File: src/rtl/pong_pkg.sv
// Shared Pong geometry, centre positions and game state encoding.
package pong_pkg;

  localparam int ACTIVE_WIDTH  = 640;
  localparam int ACTIVE_HEIGHT = 480;
  localparam int PADDLE_WIDTH  = 10;
  localparam int PADDLE_HEIGHT = 50;
  localparam int BALL_SIZE     = 10;
  localparam int PADDLE_SPEED  = 4;
  localparam int BALL_SPEED    = 2;
  localparam int MAX_SPEED     = 6;
  localparam int SERVE_FRAMES  = 60;
  localparam int WIN_SCORE     = 7;

  localparam int BALL_X_MAX   = ACTIVE_WIDTH - PADDLE_WIDTH - BALL_SIZE;
  localparam int BALL_Y_MAX   = ACTIVE_HEIGHT - BALL_SIZE;
  localparam int PADDLE_Y_MAX = ACTIVE_HEIGHT - PADDLE_HEIGHT;

  localparam logic [9:0] BALL_X_CENTRE   = 10'((ACTIVE_WIDTH - BALL_SIZE) / 2);
  localparam logic [9:0] BALL_Y_CENTRE   = 10'((ACTIVE_HEIGHT - BALL_SIZE) / 2);
  localparam logic [9:0] PADDLE_Y_CENTRE = 10'((ACTIVE_HEIGHT - PADDLE_HEIGHT) / 2);

  typedef enum logic [1:0] {IDLE, SERVE, PLAY, OVER} game_state_t;

endpackage

File: src/rtl/pong_game_ctrl_if.sv
// Frame-rate control inputs and registered object positions of the Pong sequencer.
interface pong_game_ctrl_if;

  logic       frame_tick;
  logic       start;
  logic       p1_up;
  logic       p1_down;
  logic       p2_up;
  logic       p2_down;
  logic [9:0] ball_x;
  logic [9:0] ball_y;
  logic [9:0] paddle1_y;
  logic [9:0] paddle2_y;
  logic [3:0] score1;
  logic [3:0] score2;
  logic       game_over;

  modport master (
    output frame_tick, start, p1_up, p1_down, p2_up, p2_down,
    input  ball_x, ball_y, paddle1_y, paddle2_y, score1, score2, game_over
  );

  modport slave (
    input  frame_tick, start, p1_up, p1_down, p2_up, p2_down,
    output ball_x, ball_y, paddle1_y, paddle2_y, score1, score2, game_over
  );

endinterface

File: src/rtl/pong_paddle.sv
// Saturating paddle position, moved once per frame_tick while enabled.
// Registered output, updates the cycle after the tick; opposing buttons cancel.
module pong_paddle
  import pong_pkg::*;
(
  input  logic       clk,
  input  logic       reset,
  input  logic       frame_tick,
  input  logic       enable,
  input  logic       up,
  input  logic       down,
  output logic [9:0] y
);

  logic [9:0]  y_q, y_d;
  logic [10:0] y_e;

  assign y_e = {1'b0, y_q};

  always_comb begin
    y_d = y_q;
    if (frame_tick && enable && (up != down)) begin
      if (up) begin
        y_d = (y_e < 11'(PADDLE_SPEED)) ? 10'd0 : y_q - 10'(PADDLE_SPEED);
      end else begin
        y_d = (y_e + 11'(PADDLE_SPEED) > 11'(PADDLE_Y_MAX)) ? 10'(PADDLE_Y_MAX)
                                                            : y_q + 10'(PADDLE_SPEED);
      end
    end
  end

  always_ff @(posedge clk) begin
    if (reset) y_q <= PADDLE_Y_CENTRE;
    else       y_q <= y_d;
  end

  assign y = y_q;

endmodule

File: src/rtl/pong_game_ctrl.sv
// Pong sequencer: ball, scores and serve/play/over flow, stepped once per frame_tick.
// Outputs registered (one cycle after the tick); PONG_SPEEDUP_EN adds per-hit horizontal speed-up.
module pong_game_ctrl
  import pong_pkg::*;
(
  input  logic                   clk,
  input  logic                   reset,
  pong_game_ctrl_if.slave        bus
);

  game_state_t state_q, state_d;
  logic [9:0]  bx_q, bx_d, by_q, by_d;
  logic        dx_q, dx_d, dy_q, dy_d;   // 1 = moving towards larger coordinate
  logic [5:0]  cnt_q, cnt_d;
  logic [3:0]  s1_q, s1_d, s2_q, s2_d;
  logic [9:0]  p1_y, p2_y;
  logic        pad_en;
  logic [9:0]  sx;
  logic [10:0] sx_e, bx_e, by_e, p1_e, p2_e;
  logic        hit1, hit2, lost_left, lost_right;

`ifdef PONG_SPEEDUP_EN
  logic [2:0] spd_q, spd_d;
  assign sx = {7'd0, spd_q};
`else
  assign sx = 10'(BALL_SPEED);
`endif

  assign pad_en = (state_q == SERVE) || (state_q == PLAY);

  pong_paddle u_paddle1 (
    .clk(clk), .reset(reset), .frame_tick(bus.frame_tick), .enable(pad_en),
    .up(bus.p1_up), .down(bus.p1_down), .y(p1_y)
  );

  pong_paddle u_paddle2 (
    .clk(clk), .reset(reset), .frame_tick(bus.frame_tick), .enable(pad_en),
    .up(bus.p2_up), .down(bus.p2_down), .y(p2_y)
  );

  assign sx_e = {1'b0, sx};
  assign bx_e = {1'b0, bx_q};
  assign by_e = {1'b0, by_q};
  assign p1_e = {1'b0, p1_y};
  assign p2_e = {1'b0, p2_y};

  // Collisions see the paddle positions from before this tick's paddle update.
  assign hit1 = (by_e + 11'(BALL_SIZE) > p1_e) && (by_e < p1_e + 11'(PADDLE_HEIGHT));
  assign hit2 = (by_e + 11'(BALL_SIZE) > p2_e) && (by_e < p2_e + 11'(PADDLE_HEIGHT));

  always_comb begin
    state_d    = state_q;
    bx_d       = bx_q;
    by_d       = by_q;
    dx_d       = dx_q;
    dy_d       = dy_q;
    cnt_d      = cnt_q;
    s1_d       = s1_q;
    s2_d       = s2_q;
    lost_left  = 1'b0;
    lost_right = 1'b0;
`ifdef PONG_SPEEDUP_EN
    spd_d      = spd_q;
`endif
    if (bus.frame_tick) begin
      case (state_q)
        IDLE: begin
          if (bus.start) begin
            state_d = SERVE;
            cnt_d   = '0;
          end
        end
        SERVE: begin
          bx_d  = BALL_X_CENTRE;
          by_d  = BALL_Y_CENTRE;
          cnt_d = cnt_q + 6'd1;
          if (cnt_q == 6'(SERVE_FRAMES - 2)) state_d = PLAY;
        end
        PLAY: begin
          if (!dy_q && by_e < 11'(BALL_SPEED)) begin
            by_d = '0;
            dy_d = 1'b1;
          end else if (dy_q && by_e + 11'(BALL_SPEED) > 11'(BALL_Y_MAX)) begin
            by_d = 10'(BALL_Y_MAX);
            dy_d = 1'b0;
          end else begin
            by_d = dy_q ? by_q + 10'(BALL_SPEED) : by_q - 10'(BALL_SPEED);
          end

          if (!dx_q && bx_e < 11'(PADDLE_WIDTH) + sx_e) begin
            if (hit1) begin
              bx_d = 10'(PADDLE_WIDTH);
              dx_d = 1'b1;
            end else begin
              lost_left = 1'b1;
            end
          end else if (dx_q && bx_e + sx_e > 11'(BALL_X_MAX)) begin
            if (hit2) begin
              bx_d = 10'(BALL_X_MAX);
              dx_d = 1'b0;
            end else begin
              lost_right = 1'b1;
            end
          end else begin
            bx_d = dx_q ? bx_q + sx : bx_q - sx;
          end

`ifdef PONG_SPEEDUP_EN
          if ((dx_q != dx_d) && (spd_q != 3'(MAX_SPEED))) spd_d = spd_q + 3'd1;
`endif

          if (lost_left || lost_right) begin
            bx_d    = BALL_X_CENTRE;
            by_d    = BALL_Y_CENTRE;
            dx_d    = lost_right;
            cnt_d   = '0;
            state_d = SERVE;
            if (lost_left) begin
              s2_d = s2_q + 4'd1;
              if (s2_d == 4'(WIN_SCORE)) state_d = OVER;
            end else begin
              s1_d = s1_q + 4'd1;
              if (s1_d == 4'(WIN_SCORE)) state_d = OVER;
            end
          end
        end
        OVER: begin
          if (bus.start) begin
            s1_d    = '0;
            s2_d    = '0;
            cnt_d   = '0;
            state_d = SERVE;
          end
        end
        default: state_d = IDLE;
      endcase
`ifdef PONG_SPEEDUP_EN
      if (state_d == SERVE) spd_d = 3'(BALL_SPEED);
`endif
    end
  end

  always_ff @(posedge clk) begin
    if (reset) begin
      state_q <= IDLE;
      bx_q    <= BALL_X_CENTRE;
      by_q    <= BALL_Y_CENTRE;
      dx_q    <= 1'b1;
      dy_q    <= 1'b1;
      cnt_q   <= '0;
      s1_q    <= '0;
      s2_q    <= '0;
    end else begin
      state_q <= state_d;
      bx_q    <= bx_d;
      by_q    <= by_d;
      dx_q    <= dx_d;
      dy_q    <= dy_d;
      cnt_q   <= cnt_d;
      s1_q    <= s1_d;
      s2_q    <= s2_d;
    end
  end

`ifdef PONG_SPEEDUP_EN
  always_ff @(posedge clk) begin
    if (reset) spd_q <= 3'(BALL_SPEED);
    else       spd_q <= spd_d;
  end
`endif

  assign bus.ball_x    = bx_q;
  assign bus.ball_y    = by_q;
  assign bus.paddle1_y = p1_y;
  assign bus.paddle2_y = p2_y;
  assign bus.score1    = s1_q;
  assign bus.score2    = s2_q;
  assign bus.game_over = (state_q == OVER);

endmodule

File: src/flat_wrapper.sv
// flat-port wrapper written by rule: the top's interface ports become plain ports
module pong_game_ctrl_flat import pong_pkg::*;
  (clk, reset, bus_frame_tick, bus_start, bus_p1_up, bus_p1_down, bus_p2_up, bus_p2_down, bus_ball_x, bus_ball_y, bus_paddle1_y, bus_paddle2_y, bus_score1, bus_score2, bus_game_over);
  pong_game_ctrl_if bus_i ();
  input  logic clk;
  input  logic reset;
  input wire logic [$bits(bus_i.frame_tick)-1:0] bus_frame_tick;
  input wire logic [$bits(bus_i.start)-1:0] bus_start;
  input wire logic [$bits(bus_i.p1_up)-1:0] bus_p1_up;
  input wire logic [$bits(bus_i.p1_down)-1:0] bus_p1_down;
  input wire logic [$bits(bus_i.p2_up)-1:0] bus_p2_up;
  input wire logic [$bits(bus_i.p2_down)-1:0] bus_p2_down;
  output wire logic [$bits(bus_i.ball_x)-1:0] bus_ball_x;
  output wire logic [$bits(bus_i.ball_y)-1:0] bus_ball_y;
  output wire logic [$bits(bus_i.paddle1_y)-1:0] bus_paddle1_y;
  output wire logic [$bits(bus_i.paddle2_y)-1:0] bus_paddle2_y;
  output wire logic [$bits(bus_i.score1)-1:0] bus_score1;
  output wire logic [$bits(bus_i.score2)-1:0] bus_score2;
  output wire logic [$bits(bus_i.game_over)-1:0] bus_game_over;
  assign bus_i.frame_tick = bus_frame_tick;
  assign bus_i.start = bus_start;
  assign bus_i.p1_up = bus_p1_up;
  assign bus_i.p1_down = bus_p1_down;
  assign bus_i.p2_up = bus_p2_up;
  assign bus_i.p2_down = bus_p2_down;
  assign bus_ball_x = bus_i.ball_x;
  assign bus_ball_y = bus_i.ball_y;
  assign bus_paddle1_y = bus_i.paddle1_y;
  assign bus_paddle2_y = bus_i.paddle2_y;
  assign bus_score1 = bus_i.score1;
  assign bus_score2 = bus_i.score2;
  assign bus_game_over = bus_i.game_over;
  pong_game_ctrl u_core (.clk(clk), .reset(reset), .bus(bus_i));
endmodule
File: config.mk
export PLATFORM = ihp-sg13g2
export DESIGN_NAME = pong_game_ctrl_flat
export DESIGN_NICKNAME = d
export VERILOG_FILES = /design/src/rtl/pong_pkg.sv /design/src/rtl/pong_game_ctrl_if.sv /design/src/rtl/pong_paddle.sv /design/src/rtl/pong_game_ctrl.sv /design/src/flat_wrapper.sv
export SDC_FILE = /design/constraint.sdc
export NUM_CORES = 1
export LEC_CHECK = 0
export ABC_CLOCK_PERIOD_IN_PS = 1850
export BUFFER_PORTS_ARGS = -buffer_cell sg13g2_buf_1
export CORE_MARGIN = 22
export CORE_UTILIZATION = 40
export DETAILED_ROUTE_END_ITERATION = 8
export GPL_TIMING_DRIVEN = 0
export PLACE_DENSITY_LB_ADDON = 0.25
export SLEW_MARGIN = 25
export SYNTH_ARGS = -nofsm -noshare
export SYNTH_HDL_FRONTEND = slang
export SYNTH_SLANG_ARGS = --single-unit
File: constraint.sdc
create_clock -name clk -period 1.85 [get_ports clk]
set_input_delay 0.185 -clock clk [delete_from_list [all_inputs] [get_ports clk]]
set_output_delay 0.185 -clock clk [all_outputs]
set_load 0.01 [all_outputs]
File: ihp-sg13g2_excerpts/config.mk
# From ihp-sg13g2/config.mk (excerpt)
# A value set with ?= is a default, which the design's own settings replace.
export DONT_USE_CELLS += \
sg13g2_lgcp_1 \
sg13g2_sighold \
sg13g2_slgcp_1 \
sg13g2_dfrbp_2
export MIN_ROUTING_LAYER    ?= Metal2
export MAX_ROUTING_LAYER    ?= Metal5
File: ihp-sg13g2_excerpts/tech.lef
# From ihp-sg13g2/lef/sg13g2_tech.lef (excerpt)
LAYER Metal1
  TYPE ROUTING ;
  DIRECTION HORIZONTAL ;
  PITCH 0.42 ;
  WIDTH 0.16 ;
END Metal1
LAYER Metal2
  TYPE ROUTING ;
  DIRECTION VERTICAL ;
  PITCH 0.48 ;
  WIDTH 0.20 ;
END Metal2
LAYER Metal3
  TYPE ROUTING ;
  DIRECTION HORIZONTAL ;
  PITCH 0.42 ;
  WIDTH 0.20 ;
END Metal3
LAYER Metal4
  TYPE ROUTING ;
  DIRECTION VERTICAL ;
  PITCH 0.48 ;
  WIDTH 0.20 ;
END Metal4
LAYER Metal5
  TYPE ROUTING ;
  DIRECTION HORIZONTAL ;
  PITCH 0.42 ;
  WIDTH 0.20 ;
END Metal5
# From ihp-sg13g2/lef/sg13g2_stdcell.lef (excerpt)
SITE CoreSite
  CLASS CORE ;
  SIZE 0.48 BY 3.78 ;
END CoreSite
File: ihp-sg13g2_excerpts/setRC.tcl
# From ihp-sg13g2/setRC.tcl (excerpt)
# kohm/um and pF/um, for estimates until the routed wires are extracted.
set_layer_rc -layer Metal2 -resistance 2.53519E-03 -capacitance 1.69121E-04
set_layer_rc -layer Metal3 -resistance 1.54329E-03 -capacitance 1.82832E-04
set_layer_rc -layer Metal4 -resistance 6.31424E-04 -capacitance 1.66454E-04
set_layer_rc -layer Metal5 -resistance 6.84051E-04 -capacitance 8.57431E-05
set_wire_rc -signal -resistance 2.07259E-03 -capacitance 1.73072E-04
set_wire_rc -clock -resistance 2.48603E-03 -capacitance 1.44812E-04
File: ihp-sg13g2_excerpts/cells.lib
/* An excerpt, not the whole library; the values are those that the flow read. It holds, for a
   selection of cell families, the type with the most total area after synthesis of the first run.
   Some cells of the worst setup path after synthesis of the first run are included. Delay tables
   are given for some arcs of that path, cut to the rows and columns near its slews and loads. Of an
   arc's conditions, only those that set its delay on the path are kept. The other tables are
   samples, cut to their first index points. Other cells, attributes and tables are omitted. */
/* ihp-sg13g2/lib/sg13g2_stdcell_typ_1p20V_25C.lib */
library (sg13g2_stdcell_typ_1p20V_25C) {
  delay_model : table_lookup;
  capacitive_load_unit (1,pf);
  leakage_power_unit : "1pW";
  time_unit : "1ns";
  voltage_unit : "1V";
  nom_temperature : 25;
  nom_voltage : 1.2;
  operating_conditions (sg13g2_stdcell_typ_1p20V_25C) {
    process : 1;
    temperature : 25;
    voltage : 1.2;
  }
  lu_table_template (TIMING_DELAY_7x7ds1) {
    variable_1 : input_net_transition;
    variable_2 : total_output_net_capacitance;
  }
  power_lut_template (passive_POWER_7x1ds1) {
    variable_1 : input_transition_time;
  }
  cell (sg13g2_a21oi_1) {
    area : 9.072;
    cell_leakage_power : 114.477;
    pin (Y) {
      direction : "output";
      function : "!((A1*A2)+B1)";
    }
    pin (A1) {
      direction : "input";
      capacitance : 0.00301392;
    }
    pin (A2) {
      direction : "input";
      capacitance : 0.00304949;
    }
    pin (B1) {
      direction : "input";
      capacitance : 0.00287829;
    }
  }
  cell (sg13g2_a221oi_1) {
    area : 14.5152;
    pin (Y) {
      direction : "output";
      function : "!((A1*A2)+(B1*B2)+C1)";
      timing () {
        related_pin : "A2";
        timing_sense : negative_unate;
        timing_type : combinational;
        when : "(A1 * B1 * !B2 * !C1)";
        cell_rise (TIMING_DELAY_7x7ds1) {
          index_1 ("0.0186, 0.0966, 0.174");
          index_2 ("0.001, 0.0234");
          values ( \
            "0.118621, 0.318279", \
            "0.148888, 0.349803", \
            "0.16945, 0.373222" \
          );
        }
      }
      timing () {
        related_pin : "B2";
        timing_sense : negative_unate;
        timing_type : combinational;
        when : "(A1 * !A2 * B1 * !C1)";
        cell_rise (TIMING_DELAY_7x7ds1) {
          index_1 ("0.0186, 0.0966, 0.174");
          index_2 ("0.001, 0.0234");
          values ( \
            "0.107336, 0.3069", \
            "0.136267, 0.33759", \
            "0.157489, 0.364341" \
          );
        }
      }
    }
    pin (A1) {
      direction : "input";
      capacitance : 0.00296655;
    }
    pin (A2) {
      direction : "input";
      capacitance : 0.00300247;
    }
    pin (B1) {
      direction : "input";
      capacitance : 0.00292453;
    }
    pin (B2) {
      direction : "input";
      capacitance : 0.00302059;
    }
    pin (C1) {
      direction : "input";
      capacitance : 0.0028559;
    }
  }
  cell (sg13g2_buf_1) {
    area : 7.2576;
    pin (X) {
      direction : "output";
      function : "A";
      timing () {
        related_pin : "A";
        timing_sense : positive_unate;
        timing_type : combinational;
        cell_fall (TIMING_DELAY_7x7ds1) {
          index_1 ("0.0186, 0.0966");
          index_2 ("0.001, 0.0234");
          values ( \
            "0.0526983, 0.107891", \
            "0.0854813, 0.142136" \
          );
        }
      }
    }
    pin (A) {
      direction : "input";
      capacitance : 0.00226339;
    }
  }
  cell (sg13g2_dfrbpq_1) {
    area : 48.9888;
    cell_leakage_power : 510.516;
    pin (Q) {
      direction : "output";
      function : "IQ";
      timing () {
        related_pin : "CLK";
        timing_sense : non_unate;
        timing_type : rising_edge;
        cell_fall (TIMING_DELAY_7x7ds1) {
          index_1 ("0.0186, 0.0966");
          index_2 ("0.0234, 0.039");
          values ( \
            "0.209118, 0.243731", \
            "0.246853, 0.281603" \
          );
        }
      }
    }
    pin (CLK) {
      direction : "input";
      capacitance : 0.00276968;
      internal_power () {
        rise_power (passive_POWER_7x1ds1) {
          index_1 ("0.0186, 0.0966");
          values ( \
            "0.0110468, 0.0106605" \
          );
        }
      }
    }
    pin (D) {
      direction : "input";
      capacitance : 0.00141962;
    }
    pin (RESET_B) {
      direction : "input";
      capacitance : 0.00508666;
    }
    ff (IQ,IQN) {
      clear : "RESET_B'";
      clocked_on : "CLK";
      next_state : "D";
    }
  }
  cell (sg13g2_nand3_1) {
    area : 9.072;
    pin (Y) {
      direction : "output";
      function : "!(A*B*C)";
      timing () {
        related_pin : "A";
        timing_sense : negative_unate;
        timing_type : combinational;
        cell_fall (TIMING_DELAY_7x7ds1) {
          index_1 ("0.0186, 0.0966, 0.174");
          index_2 ("0.001, 0.0234");
          values ( \
            "0.0439296, 0.180243", \
            "0.0694206, 0.217081", \
            "0.0856332, 0.252329" \
          );
        }
      }
    }
    pin (A) {
      direction : "input";
      capacitance : 0.00287977;
    }
    pin (B) {
      direction : "input";
      capacitance : 0.00300949;
    }
    pin (C) {
      direction : "input";
      capacitance : 0.00297917;
    }
  }
  cell (sg13g2_o21ai_1) {
    area : 9.072;
    cell_leakage_power : 126.64;
    pin (Y) {
      direction : "output";
      function : "!((A1+A2)*B1)";
      timing () {
        related_pin : "A2";
        timing_sense : negative_unate;
        timing_type : combinational;
        cell_rise (TIMING_DELAY_7x7ds1) {
          index_1 ("0.0186, 0.0966, 0.174");
          index_2 ("0.001, 0.0234");
          values ( \
            "0.0584838, 0.216364", \
            "0.0878974, 0.251992", \
            "0.108542, 0.286795" \
          );
        }
      }
    }
    pin (A1) {
      direction : "input";
      capacitance : 0.00337155;
    }
    pin (A2) {
      direction : "input";
      capacitance : 0.0033406;
    }
    pin (B1) {
      direction : "input";
      capacitance : 0.00320963;
    }
  }
  cell (sg13g2_or3_1) {
    area : 12.7008;
    pin (X) {
      direction : "output";
      function : "(A+B+C)";
      timing () {
        related_pin : "C";
        timing_sense : positive_unate;
        timing_type : combinational;
        cell_fall (TIMING_DELAY_7x7ds1) {
          index_1 ("0.0186, 0.0966");
          index_2 ("0.001, 0.0234, 0.039");
          values ( \
            "0.11264, 0.18736, 0.225768", \
            "0.141305, 0.216676, 0.254781" \
          );
        }
      }
    }
    pin (A) {
      direction : "input";
      capacitance : 0.00259423;
    }
    pin (B) {
      direction : "input";
      capacitance : 0.00252763;
    }
    pin (C) {
      direction : "input";
      capacitance : 0.00240308;
    }
  }
}
# Cells and area after synthesis of the first run, for the excerpt's cell types
[synth_cell_usage]
columns = ["cell_type", "count", "area_um2"]
rows = [
  ["dfrbpq_1", 58, 2841.4],
  ["o21ai_1", 108, 979.8],
  ["a21oi_1", 91, 825.6],
  ["a221oi_1", 31, 450.0],
  ["buf_1", 59, 428.2],
  ["nand3_1", 31, 281.2],
  ["or3_1", 10, 127.0],
  ["types not in the excerpt (28)", 474, 4426.1],
  ["all cells", 862, 10359.2],
]

# Cell delays on the worst setup path before layout of the first run
# No wires, ideal clock.
[synth_launch]
kind = "register to register"
launch_clk_at_ns = 0.0000
[synth_path_arcs]
columns = ["cell_type", "arc", "edges", "in_slew_ns", "fanout", "load_pF", "cell_delay_ns", "t_out_ns"]
rows = [
  ["dfrbpq_1", "CLK -> Q", "rise -> fall", 0.0000, 4, 0.0268, 0.2076, 0.2076],
  ["or2_1", "A -> X", "fall -> fall", 0.0887, 1, 0.0022, 0.1227, 0.3303],
  ["buf_1", "A -> X", "fall -> fall", 0.0269, 7, 0.0204, 0.1041, 0.4344],
  ["or3_1", "B -> X", "fall -> fall", 0.0711, 1, 0.0030, 0.1536, 0.5880],
  ["a221oi_1", "A2 -> Y", "fall -> rise", 0.0352, 1, 0.0029, 0.1422, 0.7302],
  ["a221oi_1", "B1 -> Y", "rise -> fall", 0.1114, 1, 0.0023, 0.0874, 0.8176],
  ["or3_1", "C -> X", "fall -> fall", 0.0722, 1, 0.0032, 0.1396, 0.9572],
  ["o21ai_1", "A2 -> Y", "fall -> rise", 0.0351, 4, 0.0107, 0.1337, 1.0908],
  ["nand3_1", "A -> Y", "rise -> fall", 0.1428, 4, 0.0116, 0.1542, 1.2450],
  ["or3_1", "B -> X", "fall -> fall", 0.1339, 1, 0.0036, 0.1750, 1.4200],
  ["buf_4", "A -> X", "fall -> fall", 0.0370, 9, 0.0273, 0.0896, 1.5096],
  ["a221oi_1", "B2 -> Y", "fall -> rise", 0.0360, 1, 0.0014, 0.1175, 1.6271],
]
[synth_path_end]
arrival_time_ns = 1.6271
t_required_ns = 1.7118
slack_ns = 0.0847

==> impl_metrics.json, run 1 <==
{
  "status": "finished with violations",
  "violations": "fanout limit, setup timing",
  "layout-drive-gt1-share_pct": 12.2,
  "irDropWorstVdd_mv": 3.53,
  "whs_ns": 0.127,
  "p_per_area_nw_per_um2": 295,
  "worstPathRequired_ns": 2.01,
  "diodes": 0,
  "antenna_found_initial": 0,
  "hpwl_um": 21300,
  "grt_pass1_wl_um": 43200,
  "dieHeight_um": 205,
  "highest_layer": "Metal5",
  "cts_root_buffer": "buf_8",
  "cts_hold_buf": 0,
  "avgRoutedWirePerCell_um": 25.7,
  "grt_max_degree": 17,
  "maxCapViolCount": 0,
  "reg2reg_depth": 14,
  "fmax_ghz": 0.478,
  "fin_nets": 1104,
  "drv_fanout": 1,
  "crit_fanout": 8,
  "stdcell_area_um2": 13300,
  "rows": 42,
  "maxSlewHeadroom_pct": 83.5,
  "clk_path_buf_depth": 2,
  "finalCritPeriodShare_pct": 113,
  "clk_pin_slew_ns": 0.03,
  "numPortBuffers": 52,
  "r2r_start": "u_core.bus.ball_y[2]",
  "cts_tree": "built",
  "synth-xor-area-share_pct": 2.66,
  "period_minus_slack_ns": 2.09,
  "whs_path_depth": 3,
  "maxSlewViolCount": 0,
  "area.growth.synth_to_final_pct": 28.8,
  "yosysTopAreaCell": "dfrbpq_1",
  "seqCellArea_um2": 2860,
  "metal3_length_um": 12300,
  "p_total_uw": 3940,
  "tns_ns": -4.38,
  "num_io_pins": 57,
  "synth_mux_area_share_pct": 1.42,
  "synth.avg_cell_area_um2": 12.0,
  "reg2reg_to": "u_core.bus.ball_y[5]",
  "metal4WireLength_um": 2010,
  "reg2reg_slack_ns": -0.24,
  "grt_usage_pct": 8.92,
  "layout_commonest_cell": "buf_1",
  "min_to": "u_core.cnt_q[2]",
  "startpoint_type": "register",
  "fp.coreArea_um2": 25500,
  "gp_congestion": 0.494,
  "n_fill_cell": 1559,
  "vias": 7043,
  "setup_viol": 33,
  "holdCritStartpoint": "bus_frame_tick",
  "clk_latency_ns": 0.31,
  "htreeDepth": 4,
  "routed_via_density": 6.40,
  "netlist_area_um2": 10400,
  "synth.distinct_cells": 35,
  "min_path_type": "in -> reg",
  "p_leak_uw": 0.827,
  "cts_sinks": 58,
  "hold_violations": 0,
  "grt.overflow.total": 0,
  "synth_comb_area_leader": "simple AND/OR/NAND/NOR gates",
  "syn_inst": 862,
  "wl_um": 28200,
  "drc": 0,
  "ys_ff_latch": 58,
  "dr.pass1.iters": 5,
  "grt_pass1_vias": 6564,
  "ys.warnings.count": 1,
  "yosys.area.top_type_share_pct": 27.4,
  "dpl_cell_area_um2": 11500,
  "cts_buffers": 17,
  "final-instance-count-excl-fill": 1100,
  "worstSetupEndpointType": "register",
  "skew_ns": 0.00901,
  "wl_metal2_um": 13800,
  "layout_setup_ws_ns": -0.243,
  "multi_input_comb_area_um2": 6660,
  "worst_pin_slew_ns": 0.413,
  "rsz0062_at_grt": "yes",
  "synth_compound_area_share_pct": 27.2,
  "nWellTaps": 0,
  "die_area_um2": 42000,
  "layout_common_cells": "buf_1, o21ai_1, a21oi_1",
  "dp.cells": 1025,
  "yosysSeqAreaShare_pct": 27.4,
  "yosys.area_share.simple_pct": 31.4,
  "arrival_ns": 2.25,
  "die_w_um": 205,
  "synth_area_leaders": "dfrbpq_1, o21ai_1, a21oi_1, nor2_1, nand2_1",
  "worst-setup-path-type": "reg -> reg",
  "drt_iter0_drc": 512,
  "initial_utilization_pct": 40.6,
  "postRouteAntennaNets": 0
}
## worst max path at each step
stage / startpoint / endpoint / slack [ns] / cells after the start
after global routing: u_core.bus.ball_y[7] / u_core.bus.ball_y[5] / -0.39 / 13
after detailed placement: u_core.bus.ball_y[1] / u_core.cnt_q[4] / -0.88 / 14
final: u_core.bus.ball_y[2] / u_core.bus.ball_y[5] / -0.24 / 14
after global placement: u_core.bus.ball_y[1] / u_core.bus.ball_y[5] / -0.41 / 12
after floorplan: u_core.bus.ball_y[1] / u_core.cnt_q[0] / 0.08 / 11
after CTS: u_core.bus.ball_y[1] / u_core.bus.ball_y[5] / -0.19 / 15
## worst max-delay path: stages (launching register included)
cell and delay, ns:
dfrbpq_2 0.22, buf_8 0.09, a21oi_2 0.09, buf_8 0.11, nor4_2 0.24, xnor2_1 0.13, nor2_2 0.08, nor3_1 0.06
a221oi_1 0.15, buf_2 0.14, nand4_1 0.13, o21ai_1 0.18, buf_2 0.13, buf_8 0.08, nand3_1 0.12
## metrics by stage
stage	util [%]	setup WS, ns
3_3_place_gp	43.7	-0.414
5_1_grt	52.3	-0.392
4_1_cts	51.3	-0.185
2_1_floorplan	-	0.0847
3_5_place_dp	45.2	-0.878
6_report	52.3	-0.243
## timing repair
action / CTS / global route
gates resized for setup: 98 / 24
setup buffers: 45 / 19
pin swaps: 35 / 21
setup endpoints to repair: 39 / 50
## cells in the mapped netlist
library cell and number:
xor2_1 4, nand3_1 31, o21ai_1 108, and4_1 3, nand4_1 13, nor2b_1 21, or4_1 4, buf_1 59
nor3_1 44, a21oi_2 3, buf_8 4, inv_2 2, xnor2_1 15, a21o_1 18, a21oi_1 91, nor4_2 1
dfrbpq_1 58, buf_2 16, nand2_1 67, a22oi_1 27, mux4_1 1, nor4_1 18, and2_1 22, or3_1 10
and3_1 8, a221oi_1 31, buf_4 5, nand2b_1 26, nor2_1 75, or2_1 16, tiehi 1, mux2_1 6
nand3b_1 5, inv_1 47, nor2_2 2
## sequential cells by signal (all words and copies together), names as in the netlist, 2 cells and up
name / cells
u_core.bus.ball_x: 10
u_core.bus.ball_y: 10
u_core.bus.score1: 4
u_core.bus.score2: 4
u_core.cnt_q: 6
u_core.state_q: 2
u_core.u_paddle1.y: 10
u_core.u_paddle2.y: 10
## where the power goes
group	switching [µW]	internal, µW
Combinational	269	181
Clock	520	1300
Sequential	13.9	1650
Total	803	3140
## metal layers
metal / vias up / track usage, %
Metal5: - / 0
Metal4: 8 / 0.317
Metal3: 301 / 14.1
Metal2: 3211 / 22.2
Metal1: 3523 / -
## kinds of logic (layout without fill, tap and decap cells)
family | count (synthesis) | in the layout
and+or+nand+nor | 366 | 366
muxes | 7 | 7
DFF | 58 | 58
buffers and inverters | 133 | 314
other | 1 | 58
AOI/OAI and AO/OA | 278 | 278
xor gates and xnor gates | 19 | 19
## cell type report
type	count	area share (%)
timing repair buffer	166	12.0
buffer	76	5.59
clock inverter	6	0.245
clock buffer	17	5.61
inverter	49	2.09
multi-input combinational	670	49.9
sequential	58	21.4
tie	58	3.15
(Power assumes the default switching activity.)
==> run 2, diff against run 1 <==
Settings changed: CTS_BUF_LIST set to sg13g2_buf_16.
==> run 2 against run 1 <==
  * The flow still finishes with violations (fanout limit, setup timing)
  * Design area rose by 1.2%
  * Sequential cell count did not move
  * Non-clock buffer count grew 3
  * Cell count grew 0.27%
  * Sequential power hardly changed
  * Largest power group unchanged
  * Largest cell class unchanged
  * First-iteration DRC count is 10% higher
==> impl_metrics.json, run 2 (synthesized netlist as in run 1, its figures left out) <==
{
  "fin_nets": 1107,
  "rsz0062_at_grt": "yes",
  "drc": 0,
  "dr.pass1.iters": 4,
  "rows": 42,
  "finalCritPeriodShare_pct": 113,
  "layout_commonest_cell": "buf_1",
  "n_fill_cell": 1549,
  "dpl_cell_area_um2": 11500,
  "reg2reg_to": "u_core.bus.ball_y[9]",
  "cts_hold_buf": 0,
  "numPortBuffers": 52,
  "die_w_um": 205,
  "cts_tree": "built",
  "antenna_found_initial": 0,
  "grt_pass1_wl_um": 43400,
  "vias": 7082,
  "maxSlewHeadroom_pct": 83.6,
  "diodes": 0,
  "hold_violations": 0,
  "crit_fanout": 7,
  "reg2reg_depth": 14,
  "fp.coreArea_um2": 25500,
  "cts_sinks": 58,
  "crit_family": "simple AND/OR/NAND/NOR gates",
  "cpPeakStageDelay_ns": 0.24,
  "hpwl_um": 21300,
  "violations": "fanout limit, setup timing",
  "whs_ns": 0.205,
  "p_per_area_nw_per_um2": 295,
  "grt.overflow.total": 0,
  "routed_via_density": 6.42,
  "avgRoutedWirePerCell_um": 25.9,
  "p_leak_uw": 0.821,
  "nWellTaps": 0,
  "maxSlewViolCount": 0,
  "startpoint_type": "register",
  "gp_congestion": 0.494,
  "worstSetupEndpointType": "register",
  "r2r_start": "u_core.bus.ball_y[7]",
  "num_io_pins": 57,
  "reg2reg_slack_ns": -0.24,
  "period_minus_slack_ns": 2.09,
  "die_area_um2": 42000,
  "drv_fanout": 1,
  "initial_utilization_pct": 40.6,
  "irDropWorstVdd_mv": 13.7,
  "skew_ns": 0.0130,
  "cp-startpoint": "u_core.bus.ball_y[7]",
  "cts_buffers": 17,
  "crit_cells": 14,
  "drt_iter0_drc": 564,
  "cts_root_buffer": "buf_16",
  "worst-setup-path-type": "reg -> reg",
  "htreeDepth": 4,
  "setup_viol": 32,
  "layout-drive-gt1-share_pct": 12.9,
  "worst_pin_slew_ns": 0.412,
  "min_path_type": "in -> reg",
  "p_total_uw": 3990,
  "crit_slowest_cell": "a221oi_1",
  "grt_max_degree": 17,
  "endpoint": "u_core.bus.ball_y[9]",
  "critPathBufInv": 5,
  "seqCellArea_um2": 2860,
  "multi_input_comb_area_um2": 6680,
  "dieHeight_um": 205,
  "layout_common_cells": "buf_1, o21ai_1, a21oi_1",
  "fmax_ghz": 0.479,
  "stdcell_area_um2": 13500,
  "worstPathRequired_ns": 1.94,
  "clk_latency_ns": 0.23,
  "crit_chain": "buf_8 -> nand4_1 -> nor2_2 -> xnor2_1 -> a22oi_1 -> and3_1 -> a221oi_1 -> buf_2 -> nor2_2 -> o21ai_1 -> buf_2 -> buf_8 -> buf_1 -> and2_2",
  "status": "finished with violations",
  "maxCapViolCount": 0,
  "clk_path_buf_depth": 2,
  "holdCritStartpoint": "bus_frame_tick",
  "grt_usage_pct": 8.93,
  "arrival_ns": 2.18,
  "grt_pass1_vias": 6576,
  "layout_setup_ws_ns": -0.237,
  "postRouteAntennaNets": 0,
  "clk_pin_slew_ns": 0.03,
  "wl_um": 28600,
  "area.growth.synth_to_final_pct": 30.4
}
[run 2: cell types whose count changed in the layout (fill, tap and decap cells not counted), sizes merged]
cell	previous run	this run
buf	259	262
[run 2: timing repair]
item / in CTS / in global routing
gates resized for setup: 100 / 35
setup endpoints to repair: 40 / 45
setup buffers: 49 / 19
pin swaps: 36 / 26
[run 2: worst reg2reg max path: stages, from the launching register on]
cell	delay, ns
dfrbpq_1	0.19
buf_8	0.09
nand4_1	0.18
nor2_2	0.14
xnor2_1	0.17
a22oi_1	0.11
and3_1	0.10
a221oi_1	0.24
buf_2	0.15
nor2_2	0.04
o21ai_1	0.15
buf_2	0.13
buf_8	0.08
buf_1	0.06
and2_2	0.12
[run 2: worst min path at each step]
stage / to / slack, ns / cells past startpoint
final: u_core.cnt_q[2] / 0.20 / 3
after detailed placement: u_core.cnt_q[2] / 0.32 / 2
after global placement: u_core.bus.ball_x[0] / 0.32 / 2
after floorplan: u_core.cnt_q[2] / 0.30 / 2
after CTS: u_core.cnt_q[2] / 0.19 / 3
after global routing: u_core.cnt_q[2] / 0.18 / 3
[run 2: area by class of cell]
type                    instances  share of cell area [%]
clock buffers                  17                    5.71
flip-flops and latches         58                    21.2
clock inverters                 6                   0.242
tie cells                      58                    3.12
repair buffers                171                    12.8
plain buffers                  74                    5.43
inverters                      49                    2.08
multi-input cells             670                    49.5
[run 2: routing by layer]
layer	vias up	track usage (%)	wire [µm]
Metal4	6	0.338	1900
Metal1	3524	-	-
Metal3	299	14.2	12500
Metal2	3253	22.2	14100
Metal5	-	0	59
[run 2: stage by stage]
stage	setup TNS (ns)	setup WS, ns	util [%]	instances
final	-3.79	-0.237	52.9	1103
after global routing	-8.71	-0.384	52.9	1103
after CTS	-2.58	-0.185	51.7	1090
after detailed placement	-21.87	-0.878	45.2	1025
after global placement	-9.41	-0.414	43.7	971
after floorplan	0	0.0847	-	919
[run 2: report_power, final]
group / total [µW] / internal (µW) / switching, µW
logic: 466 / 191 / 274
clock network: 1850 / 1330 / 522
registers: 1670 / 1650 / 13.4
total: 3990 / 3180 / 809
==> run 3, diff against run 2 <==
Settings changed: CORE_UTILIZATION 40 to 28.
==> run 3 against run 2 <==
  * Largest power group unchanged
  * Largest cell class unchanged
  * The run still ends with fanout limit, setup timing unresolved
  * Clock power about the same
  * Maximum frequency is 4.1% lower
  * Sequential share of layout area decreased by 0.16 points
==> impl_metrics.json, run 3 (synthesized netlist as in run 1, its figures left out) <==
{
  "power_switching_share_pct": 20.6,
  "seqPwrFrac_pct": 41.9,
  "layout_commonest_cell": "buf_1",
  "combPwrFrac_pct": 11.1,
  "min_path_type": "in -> reg",
  "final-instance-count-excl-fill": 1122,
  "min_to": "u_core.cnt_q[2]",
  "seqCellArea_um2": 2860,
  "finalCritPeriodShare_pct": 118,
  "worstSetupEndpointType": "register",
  "irDropWorstVdd_mv": 19.3,
  "grt_pass1_vias": 6880,
  "avgRoutedWirePerCell_um": 26.7,
  "layout-drive-gt1-share_pct": 14.0,
  "antenna_found_initial": 0,
  "maxCapViolCount": 0,
  "period_minus_slack_ns": 2.18,
  "dieHeight_um": 236,
  "layout_common_cells": "buf_1, o21ai_1, a21oi_1",
  "worstPathRequired_ns": 1.94,
  "cts_buffers": 17,
  "drt_iter0_drc": 499,
  "maxSlewHeadroom_pct": 83.5,
  "hold_violations": 0,
  "skew_ns": 0.0196,
  "violations": "fanout limit, setup timing",
  "cts_sinks": 58,
  "routed_via_density": 6.36,
  "rsz0062_at_grt": "yes",
  "fmax_ghz": 0.460,
  "die_w_um": 236,
  "setup_viol": 35,
  "reg2reg_depth": 17,
  "reg2reg_slack_ns": -0.33,
  "cts_tree": "built",
  "maxSlewViolCount": 0,
  "reg2reg_to": "u_core.bus.ball_y[9]",
  "clk_latency_ns": 0.23,
  "fp.coreArea_um2": 36300,
  "internal_power_uw": 3160,
  "status": "finished with violations",
  "hpwl_um": 22800,
  "nWellTaps": 0,
  "power_frac_clock_pct": 47.0,
  "startpoint_type": "register",
  "num_io_pins": 57,
  "dp.cells": 1025,
  "wl_um": 29900,
  "htreeDepth": 4,
  "initial_utilization_pct": 28.6,
  "die_area_um2": 55900,
  "worst-setup-path-type": "reg -> reg",
  "drv_fanout": 1,
  "layout_setup_ws_ns": -0.326,
  "drc": 0,
  "grt_usage_pct": 7.18,
  "diodes": 0,
  "p_leak_uw": 1.48,
  "dr.pass1.iters": 4,
  "worst_pin_slew_ns": 0.415,
  "p_per_area_nw_per_um2": 292,
  "cts_root_buffer": "buf_16",
  "grt.overflow.total": 0,
  "vias": 7139,
  "switchingPower_uw": 819,
  "r2r_start": "u_core.bus.ball_y[2]",
  "rows": 50,
  "clk_pin_slew_ns": 0.02,
  "gp_congestion": 0.495,
  "postRouteAntennaNets": 0,
  "fin_nets": 1126,
  "multi_input_comb_area_um2": 6710,
  "crit_fanout": 5,
  "preCtsSetupSlack_ns": -0.938,
  "numPortBuffers": 52,
  "grt_max_degree": 17,
  "area.growth.synth_to_final_pct": 31.3,
  "arrival_ns": 2.27,
  "clk_path_buf_depth": 2,
  "grt_pass1_wl_um": 46000,
  "n_fill_cell": 2431,
  "whs_path_depth": 3,
  "holdCritStartpoint": "bus_frame_tick"
}
## run 3: cell types whose count changed in the layout (fill, tap and decap cells not counted), moves of 2 or more
cell    change
buf_1      +10
nor3_2      +2
buf_2      +14
buf_8       -3
nor3_1      -2
inv_1       -2
inv_2       +2
## run 3: cell type report
cell class	count	area share, %
inverter	49	2.09
clock buffer	17	5.67
sequential	58	21.0
buffer	75	5.47
clock inverter	6	0.240
tie	58	3.09
timing repair buffer	189	13.1
multi-input combinational	670	49.3
## run 3: timing repair
item,CTS,global route
pin swaps,42,26
setup buffers,71,21
endpoints found under the setup margin,41,43
endpoints found under the hold margin,0,0
hold buffers,0,0
resized for setup,111,27
## run 3: through the flow
| step | util, % | TNS, ns | hold WS (ns) | cell area, µm² | total power [µW] |
|---|---|---|---|---|---|
| 2_1_floorplan | - | 0 | 0.296 | 10800 | 1930 |
| 3_3_place_gp | 30.7 | -11.90 | 0.317 | 11200 | 2040 |
| 3_5_place_dp | 31.8 | -23.84 | 0.315 | 11500 | 2060 |
| 4_1_cts | 36.9 | -5.10 | 0.211 | 13400 | 4010 |
| 5_1_grt | 37.5 | -11.57 | 0.156 | 13600 | 4130 |
| 6_report | 37.5 | -7.81 | 0.221 | 13600 | 3980 |
## run 3: how the worst max path moves through the flow
stage	startpoint	to	slack, ns	depth (start not counted)
after detailed placement	u_core.bus.ball_y[4]	u_core.bus.ball_y[5]	-0.94	14
after global placement	u_core.bus.ball_y[1]	u_core.bus.ball_y[5]	-0.49	12
final	u_core.bus.ball_y[2]	u_core.bus.ball_y[9]	-0.33	17
after floorplan	u_core.bus.ball_y[1]	u_core.cnt_q[0]	0.08	11
after global routing	u_core.bus.ball_y[4]	u_core.bus.ball_y[5]	-0.46	13
after CTS	u_core.bus.ball_y[0]	u_core.bus.ball_y[5]	-0.25	14
## run 3: power groups by stage
stage	registers, µW	clock network [µW]	logic (µW)
after floorplan	1670	0	260
final	1670	1870	442
after CTS	1670	1910	431
after detailed placement	1670	0	383
after global placement	1670	0	363
after global routing	1670	1970	488
## run 3: metal layers
layer / share of wire (%) / wire length, µm / track usage (%) / vias to the layer above
Metal1: - / - / - / 3555
Metal2: 50 / 14900 / 17.3 / 3295
Metal3: 45 / 13400 / 11.9 / 266
Metal4: 4.6 / 1380 / 0.0874 / 23
Metal5: 0.74 / 222 / 0 / -
## run 3: critical path, cell delays in order, from the launching register on
cell      delay [ns]
dfrbpq_2        0.20
buf_2           0.09
a21oi_2         0.17
buf_2           0.14
nor2_2          0.06
buf_1           0.07
buf_1           0.07
nor2_1          0.05
a22oi_1         0.06
and3_1          0.10
a221oi_1        0.28
buf_2           0.17
nor2_2          0.04
o21ai_1         0.15
buf_2           0.13
buf_8           0.08
buf_1           0.07
and2_2          0.12
